**config.mk**
```make
export PLATFORM = ihp-sg13g2
export DESIGN_NAME = fetch_unit_flat
export DESIGN_NICKNAME = d
export VERILOG_FILES = /design/src/rtl/fetch_pkg.sv /design/src/rtl/fetch_if.sv /design/src/rtl/fetch_unit.sv /design/src/flat_wrapper.sv
export SDC_FILE = /design/constraint.sdc
export NUM_CORES = 1
export LEC_CHECK = 0
export BUFFER_PORTS_ARGS = -buffer_cell sg13g2_buf_2
export CAP_MARGIN = 0
export CORE_MARGIN = 35
export CORE_UTILIZATION = 40
export CTS_CLUSTER_SIZE = 5
export DETAILED_ROUTE_END_ITERATION = 7
export PLACE_DENSITY_LB_ADDON = 0.08
export SLEW_MARGIN = 40
export SYNTH_ARGS = -nofsm -noshare
export SYNTH_HDL_FRONTEND = slang
export SYNTH_SLANG_ARGS = --single-unit
export TNS_END_PERCENT = 20
```
**constraint.sdc**
```tcl
create_clock -name Clock -period 1.5 [get_ports Clock]
set_clock_uncertainty 0.05 [all_clocks]
set_input_delay 0.075 -clock Clock [delete_from_list [all_inputs] [get_ports Clock]]
set_output_delay 0.075 -clock Clock [all_outputs]
set_load 0.05 [all_outputs]
```
**src/rtl/fetch_pkg.sv**
```systemverilog
// Shared types and constants for the 8-bit processor instruction fetch unit.
// Holds the state encoding, widths, reset PC and the next-PC selection helper.
package fetch_pkg;

   localparam int ADDR_W  = 8;
   localparam int INSTR_W = 8;

   localparam logic [ADDR_W-1:0] RESET_PC_DEFAULT = 8'h00;

   typedef enum logic [2:0] {
      INIT   = 3'd0,
      LOAD   = 3'd1,
      SETTLE = 3'd2,
      REQ    = 3'd3,
      HOLD   = 3'd4
   } fetch_state_e;

   // Redirect target wins; otherwise sequential fetch, wrapping modulo 2^ADDR_W.
   function automatic logic [ADDR_W-1:0] next_pc(input logic              use_tgt,
                                                 input logic [ADDR_W-1:0] tgt,
                                                 input logic [ADDR_W-1:0] pc);
      if (use_tgt) begin
         next_pc = tgt;
      end else begin
         next_pc = pc + ADDR_W'(1);
      end
   endfunction

endpackage

```
**src/rtl/fetch_if.sv**
```systemverilog
// Bundle of PC-register, instruction-memory, redirect and decode signals around the fetch unit.
// master = the fetch unit, slave = its surroundings (PC register, memory, execute, decode).
interface fetch_if;
   import fetch_pkg::*;

   logic [ADDR_W-1:0]  PCOut;
   logic [ADDR_W-1:0]  PCIn;
   logic               PCWrite;
   logic               MemReq;
   logic [ADDR_W-1:0]  MemAddr;
   logic               MemAck;
   logic [INSTR_W-1:0] MemData;
   logic               BranchTaken;
   logic [ADDR_W-1:0]  BranchTarget;
   logic [INSTR_W-1:0] IR;
   logic               IRValid;
   logic               IRReady;

   modport master (
      input  PCOut, MemAck, MemData, BranchTaken, BranchTarget, IRReady,
      output PCIn, PCWrite, MemReq, MemAddr, IR, IRValid
   );

   modport slave (
      output PCOut, MemAck, MemData, BranchTaken, BranchTarget, IRReady,
      input  PCIn, PCWrite, MemReq, MemAddr, IR, IRValid
   );

endinterface

```
**src/rtl/fetch_unit.sv**
```systemverilog
// Instruction fetch controller: loads the PC register, reads one instruction byte,
// hands it to decode and applies branch redirects from execute.
module fetch_unit
   import fetch_pkg::*;
#(
   parameter logic [ADDR_W-1:0] RESET_PC = RESET_PC_DEFAULT
) (
   input  logic      Clock,
   input  logic      Reset,
   fetch_if.master   bus
);

   fetch_state_e       state_r,    state_s;
   logic [ADDR_W-1:0]  pc_in_r,    pc_in_s;
   logic               pc_write_r, pc_write_s;
   logic               mem_req_r,  mem_req_s;
   logic [ADDR_W-1:0]  mem_addr_r, mem_addr_s;
   logic [INSTR_W-1:0] ir_r,       ir_s;
   logic               ir_valid_r, ir_valid_s;
   logic               pend_r,     pend_s;
   logic [ADDR_W-1:0]  pend_tgt_r, pend_tgt_s;
   logic               clear_pend_s;
   logic               redirect_s;
   logic [ADDR_W-1:0]  redirect_tgt_s;

   // A fresh pulse this cycle beats an older latched target.
   assign redirect_tgt_s = bus.BranchTaken ? bus.BranchTarget : pend_tgt_r;

   // Next-state and next-output logic of the fetch sequencer.
   always_comb begin
      state_s      = state_r;
      pc_in_s      = pc_in_r;
      pc_write_s   = 1'b0;
      mem_req_s    = mem_req_r;
      mem_addr_s   = mem_addr_r;
      ir_s         = ir_r;
      ir_valid_s   = ir_valid_r;
      clear_pend_s = 1'b0;
      redirect_s   = pend_r | bus.BranchTaken;
      case (state_r)
         INIT: begin
            state_s    = LOAD;
            pc_in_s    = RESET_PC;
            pc_write_s = 1'b1;
         end
         LOAD: begin
            state_s = SETTLE;
         end
         SETTLE: begin
            state_s    = REQ;
            mem_req_s  = 1'b1;
            mem_addr_s = bus.PCOut;
         end
         REQ: begin
            if (bus.MemAck) begin
               mem_req_s = 1'b0;
               if (pend_r) begin
                  // Stale fetch: drop the byte and restart at the redirect target.
                  state_s      = LOAD;
                  pc_in_s      = next_pc(1'b1, redirect_tgt_s, bus.PCOut);
                  pc_write_s   = 1'b1;
                  clear_pend_s = 1'b1;
               end else begin
                  state_s    = HOLD;
                  ir_s       = bus.MemData;
                  ir_valid_s = 1'b1;
               end
            end else begin
               state_s = REQ;
            end
         end
         HOLD: begin
            if (redirect_s || (ir_valid_r && bus.IRReady)) begin
               state_s      = LOAD;
               ir_valid_s   = 1'b0;
               pc_in_s      = next_pc(redirect_s, redirect_tgt_s, bus.PCOut);
               pc_write_s   = 1'b1;
               clear_pend_s = redirect_s;
            end else begin
               state_s = HOLD;
            end
         end
         default: begin
            state_s    = INIT;
            mem_req_s  = 1'b0;
            ir_valid_s = 1'b0;
         end
      endcase
   end

   // Redirect latch: remembers the latest branch seen while no instruction is held.
   always_comb begin
      pend_s     = pend_r;
      pend_tgt_s = pend_tgt_r;
      if (clear_pend_s) begin
         pend_s = 1'b0;
      end else if (bus.BranchTaken && (state_r != HOLD)) begin
         pend_s     = 1'b1;
         pend_tgt_s = bus.BranchTarget;
      end else begin
         pend_s = pend_r;
      end
   end

   // State and output registers with synchronous reset.
   always_ff @(posedge Clock) begin
      if (Reset) begin
         state_r    <= INIT;
         pc_in_r    <= RESET_PC;
         pc_write_r <= 1'b0;
         mem_req_r  <= 1'b0;
         mem_addr_r <= {ADDR_W{1'b0}};
         ir_r       <= {INSTR_W{1'b0}};
         ir_valid_r <= 1'b0;
         pend_r     <= 1'b0;
         pend_tgt_r <= {ADDR_W{1'b0}};
      end else begin
         state_r    <= state_s;
         pc_in_r    <= pc_in_s;
         pc_write_r <= pc_write_s;
         mem_req_r  <= mem_req_s;
         mem_addr_r <= mem_addr_s;
         ir_r       <= ir_s;
         ir_valid_r <= ir_valid_s;
         pend_r     <= pend_s;
         pend_tgt_r <= pend_tgt_s;
      end
   end

   assign bus.PCIn    = pc_in_r;
   assign bus.PCWrite = pc_write_r;
   assign bus.MemReq  = mem_req_r;
   assign bus.MemAddr = mem_addr_r;
   assign bus.IR      = ir_r;
   assign bus.IRValid = ir_valid_r;

endmodule
```
**src/flat_wrapper.sv**
```systemverilog
// flat-port wrapper written by rule: the top's interface ports become plain ports
module fetch_unit_flat import fetch_pkg::*;
#(
   parameter logic [ADDR_W-1:0] RESET_PC = RESET_PC_DEFAULT
)
  (Clock, Reset, bus_PCOut, bus_MemAck, bus_MemData, bus_BranchTaken, bus_BranchTarget, bus_IRReady, bus_PCIn, bus_PCWrite, bus_MemReq, bus_MemAddr, bus_IR, bus_IRValid);
  fetch_if bus_i ();
  input  logic Clock;
  input  logic Reset;
  input wire logic [$bits(bus_i.PCOut)-1:0] bus_PCOut;
  input wire logic [$bits(bus_i.MemAck)-1:0] bus_MemAck;
  input wire logic [$bits(bus_i.MemData)-1:0] bus_MemData;
  input wire logic [$bits(bus_i.BranchTaken)-1:0] bus_BranchTaken;
  input wire logic [$bits(bus_i.BranchTarget)-1:0] bus_BranchTarget;
  input wire logic [$bits(bus_i.IRReady)-1:0] bus_IRReady;
  output wire logic [$bits(bus_i.PCIn)-1:0] bus_PCIn;
  output wire logic [$bits(bus_i.PCWrite)-1:0] bus_PCWrite;
  output wire logic [$bits(bus_i.MemReq)-1:0] bus_MemReq;
  output wire logic [$bits(bus_i.MemAddr)-1:0] bus_MemAddr;
  output wire logic [$bits(bus_i.IR)-1:0] bus_IR;
  output wire logic [$bits(bus_i.IRValid)-1:0] bus_IRValid;
  assign bus_i.PCOut = bus_PCOut;
  assign bus_i.MemAck = bus_MemAck;
  assign bus_i.MemData = bus_MemData;
  assign bus_i.BranchTaken = bus_BranchTaken;
  assign bus_i.BranchTarget = bus_BranchTarget;
  assign bus_i.IRReady = bus_IRReady;
  assign bus_PCIn = bus_i.PCIn;
  assign bus_PCWrite = bus_i.PCWrite;
  assign bus_MemReq = bus_i.MemReq;
  assign bus_MemAddr = bus_i.MemAddr;
  assign bus_IR = bus_i.IR;
  assign bus_IRValid = bus_i.IRValid;
  fetch_unit #(.RESET_PC(RESET_PC)) u_core (.Clock(Clock), .Reset(Reset), .bus(bus_i));
endmodule
```
== Yosys cells after proc, flatten, opt, wreduce, memory -nomap -nowiden ==
Index checks and enable logic that the tools add are counted.
Storage, ports and cells
  memories: 0
  bits in writable memories: 0
  memory bits (read-only): 0
  latch bits: 0
  input bits: 29
  word-level logic and storage cells: 59
  register bits after elaboration: 39
Cells by class
  magnitude comparators: 0
  eq/ne operators: 9
  add/sub/neg operators: 1
  mux-type cells: 22
  reduce and logical (&&, ||, !) cells: 13
  shift operators: 0
  bitwise gates (word level): 5
  multiply operators: 0
  divide/modulo/power cells: 0
Operators by type and width (number)
  2-to-1 mux 8 bit: 5
  case mux 8 bit (3 select lines): 1
  case mux 3 bit (5 select lines): 1
  2-to-1 mux 3 bit: 3
  case mux 1 bit (3 select lines): 3
  adder 8 x 1 -> 8 bit (second input constant): 1
  2-to-1 mux 1 bit: 8
  AND reduction 4 bit: 2
  == test 3 x 2 -> 1 bit (second input constant): 2
  OR reduction 3 bit: 2
  inequality test 2 x 1 -> 1 bit (second input constant): 2
  inequality test 2 bit (second input constant): 2
  NOT 1 bit: 4
  AND reduction 2 bit: 2
  == test 3 x 1 -> 1 bit (second input constant): 1
  == test 3 bit (second input constant): 1
  zero test 3 bit: 1
  inequality test 3 bit (second input constant): 1
  AND reduction 3 bit: 1
  nonzero test 3 bit: 1
  logical AND 1 bit: 2
  case mux 1 bit (2 select lines): 1
  OR reduction 2 bit: 1
  logical OR 1 bit: 1
  OR 1 bit: 1

== Longest topological paths before layout ==
Gate-level depths: netlist of the first run.
  depth in word-level cells: 6
  depth in mapped cells: 7
  depth with buffers taken out: 5

== Worst setup path after synthesis of the first run ==
OpenSTA, ideal clock, no wires.
  kind: register -> register
  start point: reg u_core.state_r[1]
  end point: reg u_core.pend_tgt_r[0]
  stages on the path, launching flop included: 7
  arrival time: 0.912 ns
  library setup time: 0.122 ns
  setup slack: 0.416 ns
  clock period less this slack: 1.084 ns
  cell sequence: dfrbpq_1 -> nor2b_2 -> nand4_1 -> nand3_1 -> buf_8 -> mux2_1 -> nor2b_1
Between the ends
  word-level cells in the longest chain between the ends: 4
  elaborated cells on any way between the ends: 7
  those cells by class: 3 x eq/ne; 1 x mux; 1 x bitwise; 2 x reduce/logical
RTL lines
  start, declared: line fetch_unit.sv:13  | fetch_state_e state_r, state_s;
  start signal, assigned: line fetch_unit.sv:118  | state_r <= state_s;
  == test 3 bit or == test 3 x 2 -> 1 bit (tied branches): line fetch_unit.sv:40  | case (state_r)
  case mux 1 bit (2 select lines): line fetch_unit.sv:40
  NOT 1 bit (no source line)
  AND reduction 2 bit (no source line) *
  end signal, assigned: line fetch_unit.sv:116  | pend_tgt_r <= {ADDR_W{1'b0}};
  end signal, assigned: line fetch_unit.sv:126  | pend_tgt_r <= pend_tgt_s;
  end, declared: line fetch_unit.sv:21  | logic [ADDR_W-1:0] pend_tgt_r, pend_tgt_s;
Every way passes the cells marked *; elsewhere a longest branch is shown, timed or not.
A chain may end at the register's enable or synchronous reset.

== Worst setup path in the final report of the first run ==
  start point: reg u_core.state_r[0]
  end point: reg u_core.pend_tgt_r[5]
The elaborated chain is that of the path after synthesis.

==> metrics.txt, run 1 <==
initial cell density of the core=0.419; # setup viols final=0; first-pass GRT wire length=12.1 mm; fin crit period=1380 ps; mapped cell area=3590 um2; pwr/cell area=487 nW/um2; All-Layer GR Usage=0.0422; Max VDD drop=5580 uV; die area=27100 um2; drt total wl=8.33 mm; Max Cap Violations=0; root buffer cell=buf_4; Post-DRT Antenna Nets=0; share of cells above drive strength 1=0.220; switch share=0.201; Via-to-Cell Ratio=5.25; die height=165 um; Gate power share=0.149; Tightest Pin Transition=480 ps; total instance count after detailed placement=296; IO Port Bufs=55; largest fanout on the critical path=8; die width=165 um; Psw=0.000462 W; n_taps=0; gr ovfl total=0; post-synth cell types=31; clk buf depth=2; internal power=0.00184 W; Clock power frac=0.198; Final Non-Filler Cells=323; Placer Congestion=0.492; initial DRC count=133; CTS tree=built; clock slew at reported path FFs=40 ps; Final Hold Fails=0; Hold Path Class=in2reg; DR DRC count=0; R2R cell count=5; Tot Pwr=0.00230 W; FP Rows=24; largest net degree at the start of global routing=9; leakage=264 nW; CP Launch Type=flip-flop; sequential power share=0.653; Core ar.=8580 um2; P&R area growth vs syn=31.8%; sequential fraction of the synthesis area=0.532; max-fanout violation count=0; NumNets Final=353; diode count=0; Avg Inst Size Synth=17.9 um2; vias post-DR=1697; TritonCTS Sinks=39; Post-Syn Instances=201; vias in the first global route=1771; # fillers=485; # H-tree levels=3; CTS buffer count=9; endpoint type of the worst setup path=flip-flop; max-slew violations=0; outcome=complete, no violations; arrival time at the worst endpoint=1430 ps; fin crit share=0.920; Yosys warnings=1; Crit Path Category=reg2reg; total negative setup slack=0 ps; post-cts resize count=0; length of the first detailed-routing pass in iterations=4; Peak Freq=0.725 GHz; WHS Path Cells=3; commonest cells after routing, fill and taps aside=buf_2 (56), dfrbpq_1 (39), tiehi (39), nand2_1 (31), a21oi_1 (19); RSZ-0062 raised after global routing=false; Relative slew margins=0.809; io pins=56; most common cell after layout, fill and taps aside=buf_2; DR WL/cell=25.8 um; HPWL after DPL=6.65 mm; #FFs+latches synth=39; data required time of the worst path=1550 ps; worst skew pair latency=230 ps; antenna violations before repair=0
## path summary, 6_finish.rpt
check | start | endpoint | slack, ps
worst max register to register | u_core.state_r[0]$_SDFF_PP0_ | u_core.pend_tgt_r[5]$_SDFFE_PP0P_ | 120
worst max-delay path | u_core.state_r[0]$_SDFF_PP0_ | u_core.pend_tgt_r[5]$_SDFFE_PP0P_ | 120
worst min-delay path | bus_PCOut[5] | u_core.bus.MemAddr[5]$_SDFFE_PP0P_ | 9
worst min register to register | u_core.bus.MemAddr[1]$_SDFFE_PP0P_ | u_core.bus.MemAddr[1]$_SDFFE_PP0P_ | 250
## cell type report
class | instances | area [um2] | share of cell area
Clock buffer | 9 | 131 | 0.0276
Sequential cell | 39 | 1910 | 0.404
Inverter | 5 | 27.2 | 0.00575
Timing Repair Buffer | 86 | 862 | 0.182
Clock inverter | 1 | 5.44 | 0.00115
Multi-Input combinational cell | 144 | 1520 | 0.320
Tie cell | 39 | 283 | 0.0598
## cells by family after synthesis
family                    synth area share
and+or+nand+nor                      0.186
AOI/OAI and AO/OA                    0.127
DFF                                  0.532
buffers and inverters               0.0440
muxes                               0.0808
xor gates and xnor gates            0.0283
other                              0.00202
## flip-flops by register name, summed over array words and instances, names as in the netlist
name                count
u_core.pend_tgt_r       8
u_core.bus.MemReq       1
u_core.bus.PCWrite      1
u_core.bus.MemAddr      8
u_core.bus.IR           8
u_core.pend_r           1
u_core.bus.IRValid      1
u_core.bus.PCIn         8
u_core.state_r          3
## synth_stat cells
| library cell | instances | area share |
|---|---|---|
| a21oi_2 | 1 | 0.0040 |
| and4_1 | 2 | 0.0081 |
| and3_1 | 1 | 0.0035 |
| dfrbpq_1 | 39 | 0.53 |
| and2_1 | 3 | 0.0076 |
| a22oi_1 | 1 | 0.0030 |
| nor3_1 | 9 | 0.023 |
| buf_8 | 2 | 0.013 |
| nand2_2 | 1 | 0.0030 |
| nor2b_2 | 1 | 0.0035 |
| nor2_1 | 11 | 0.022 |
| inv_1 | 5 | 0.0076 |
| nand3_1 | 4 | 0.010 |
| a21oi_1 | 19 | 0.048 |
| o21ai_1 | 11 | 0.028 |
| xnor2_1 | 5 | 0.020 |
| nand2_1 | 31 | 0.063 |
| nor4_1 | 1 | 0.0030 |
| tiehi | 1 | 0.0020 |
| nand4_1 | 2 | 0.0061 |
| mux2_1 | 16 | 0.081 |
| nor3_2 | 1 | 0.0045 |
| buf_4 | 1 | 0.0040 |
| buf_2 | 2 | 0.0051 |
| xor2_1 | 2 | 0.0081 |
| a21o_1 | 1 | 0.0035 |
| nor2b_1 | 8 | 0.020 |
| a221oi_1 | 10 | 0.040 |
| nand2b_1 | 1 | 0.0025 |
| nor2_2 | 2 | 0.0061 |
| buf_1 | 7 | 0.014 |
## metrics by stage
step / cell area, um2 / utilization / hold WS [ps] / setup WS, ps
2_1_floorplan: 3870 / - / 131 / 416
3_3_place_gp: 4340 / 0.505 / 156 / 106
3_5_place_dp: 4340 / 0.505 / 160 / 82.8
4_1_cts: 4700 / 0.548 / 1.70 / 73.7
5_1_grt: 4730 / 0.552 / 3.67 / 1.34
6_report: 4730 / 0.552 / 8.98 / 120
## metal layers
layer / up-vias / global-route usage / wire, um
Metal2: 730 / 0.104 / 4470
Metal1: 939 / - / -
Metal4: 0 / 0 / 125
Metal3: 28 / 0.0683 / 3740
Metal5: - / 0 / 0
## critical path, stage by stage, from the launching register on
cell and delay (ps):
dfrbpq_1 250, nor2_2 110, nand2_1 100, nand3_1 420, mux2_1 230, nor2b_1 90
## power groups by stage
stage / logic [W] / registers [W] / clock network (W)
2_1_floorplan: 0.000149 / 0.00159 / 0
5_1_grt: 0.000375 / 0.00151 / 0.000518
3_3_place_gp: 0.000321 / 0.00152 / 0
6_report: 0.000342 / 0.00150 / 0.000457
4_1_cts: 0.000344 / 0.00150 / 0.000481
3_5_place_dp: 0.000320 / 0.00152 / 0
## timing repair
item | 4_1_cts | 5_1_grt
hold endpoints to repair | 14 | 1
hold buffers | 14 | 1
setup endpoints to repair | 0 | 3
setup buffers | 0 | 2
Note: power is estimated with default switching activity, not from simulation.
==> run 2, diff against run 1 <==
CTS_CLUSTER_SIZE = 7   (was 5)
MAX_ROUTING_LAYER = Metal4   (was unset)
==> metrics.txt, run 2 (synthesis gave the netlist of run 1 again) <==
outcome=complete, no violations (unchanged); drt total wl=8.35 mm (was 8.33 mm); # fillers=485 (unchanged); most common cell after layout, fill and taps aside=buf_2 (unchanged); DR WL/cell=25.8 um (about the same); gr ovfl total=0 (unchanged); Via-to-Cell Ratio=5.22 (was 5.25); worst skew pair latency=230 ps (about the same); NumNets Final=353 (unchanged); RSZ-0062 raised after global routing=false (unchanged); initial cell density of the core=0.419 (unchanged); largest net degree at the start of global routing=9 (unchanged); Relative slew margins=0.809 (about the same); # H-tree levels=3 (unchanged); clock slew at reported path FFs=40 ps (about the same); Max Cap Violations=0 (unchanged); vias in the first global route=1781 (was 1771); Tightest Pin Transition=479 ps (was 480 ps); antenna violations before repair=0 (unchanged); WHS Path Cells=3 (unchanged); fin crit period=1370 ps (was 1380 ps); Final Hold Fails=0 (unchanged); n_taps=0 (unchanged); pre-CTS setup slack=82.8 ps (unchanged); io pins=56 (unchanged); HPWL after DPL=6.65 mm (unchanged); CTS tree=built (unchanged); P&R area growth vs syn=31.8% (unchanged); share of cells above drive strength 1=0.220 (unchanged); die width=165 um (unchanged); largest fanout on the critical path=8 (unchanged); first-pass GRT wire length=12.1 mm (about the same); CP Launch Type=flip-flop (unchanged); FP Rows=24 (unchanged); arrival time at the worst endpoint=1430 ps (about the same); total instance count after detailed placement=296 (unchanged); Crit Path Category=reg2reg (unchanged); register area=1910 um2 (unchanged); CTS buffer count=9 (unchanged); length of the first detailed-routing pass in iterations=4 (unchanged); max-slew violations=0 (unchanged); Placer Congestion=0.607 (was 0.492); PnR worst setup slack=127 ps (was 120 ps); data required time of the worst path=1550 ps (about the same); Tot Pwr=0.00230 W (about the same); vias post-DR=1686 (was 1697); leakage=264 nW (about the same); endpoint type of the worst setup path=flip-flop (unchanged); IO Port Bufs=55 (unchanged); total negative setup slack=0 ps (unchanged); Max VDD drop=5570 uV (was 5580 uV); All-Layer GR Usage=0.0585 (was 0.0422); hold_ws=9.97 ps (was 8.98 ps); TritonCTS Sinks=39 (unchanged); Hold Path Class=in2reg (unchanged); Peak Freq=0.728 GHz (was 0.725 GHz); Post-DRT Antenna Nets=0 (unchanged); multi-input logic area=1520 um2 (unchanged); R2R cell count=5 (unchanged); clk buf depth=2 (unchanged); max-fanout violation count=0 (unchanged); fin crit share=0.916 (was 0.920); diode count=0 (unchanged); # setup viols final=0 (unchanged); root buffer cell=buf_4 (unchanged); Core ar.=8580 um2 (unchanged); Final Non-Filler Cells=323 (unchanged); initial DRC count=121 (was 133); die height=165 um (unchanged); die area=27100 um2 (unchanged); pwr/cell area=487 nW/um2 (about the same); commonest cells after routing, fill and taps aside=buf_2 (56), dfrbpq_1 (39), tiehi (39), nand2_1 (31), a21oi_1 (19) (unchanged); DR DRC count=0 (unchanged)
[run 2: cell counts in the layout (fill, tap and decap cells not counted)]
Identical to the previous run, type by type.
[run 2: layout make-up]
| type | count | area share |
|---|---|---|
| Sequential cell | 39 | 0.404 |
| Multi-Input combinational cell | 144 | 0.320 |
| Timing Repair Buffer | 86 | 0.182 |
| Tie cell | 39 | 0.0598 |
| Clock buffer | 9 | 0.0276 |
| Inverter | 5 | 0.00575 |
| Clock inverter | 1 | 0.00115 |
[run 2: final timing paths]
path | startpoint | to | slack [ps]
min | bus_PCOut[5] | u_core.bus.MemAddr[5]$_SDFFE_PP0P_ | 10
min reg2reg | u_core.bus.MemAddr[1]$_SDFFE_PP0P_ | u_core.bus.MemAddr[1]$_SDFFE_PP0P_ | 250
max reg2reg | u_core.state_r[0]$_SDFF_PP0_ | u_core.pend_tgt_r[5]$_SDFFE_PP0P_ | 130
max | u_core.state_r[0]$_SDFF_PP0_ | u_core.pend_tgt_r[5]$_SDFFE_PP0P_ | 130
[run 2: per-stage QoR]
| step | cell area [um2] | util |
|---|---|---|
| 6_report | 4730 | 0.552 |
| 5_1_grt | 4730 | 0.552 |
| 4_1_cts | 4700 | 0.548 |
| 3_5_place_dp | 4340 | 0.505 |
| 3_3_place_gp | 4340 | 0.505 |
| 2_1_floorplan | 3870 | - |
[run 2: critical path, stage by stage, from the launching register on]
cell and delay, ps:
dfrbpq_1 260, nor2_2 110, nand2_1 100, nand3_1 420
mux2_1 230, nor2b_1 90
[run 2: timing repair]
action	4_1_cts	5_1_grt
hold buffers	14	1
setup buffers	0	2
resized for setup	0	0
setup endpoints to repair	0	4
endpoints found under the hold margin	14	1
[run 2: layer usage]
metal	GRT usage	vias to the layer above	wire length, um	share of wire
Metal5	-	-	0	0
Metal4	0	0	58	0.0069
Metal3	0.0688	18	3760	0.45
Metal2	0.104	729	4530	0.54
Metal1	-	939	-	-
[run 2: power by group]
group / switching [W] / total (W) / internal, W
clock: 0.000235 / 0.000457 / 0.000222
sequential: 0.0000231 / 0.00150 / 0.00148
combinational: 0.000204 / 0.000342 / 0.000138
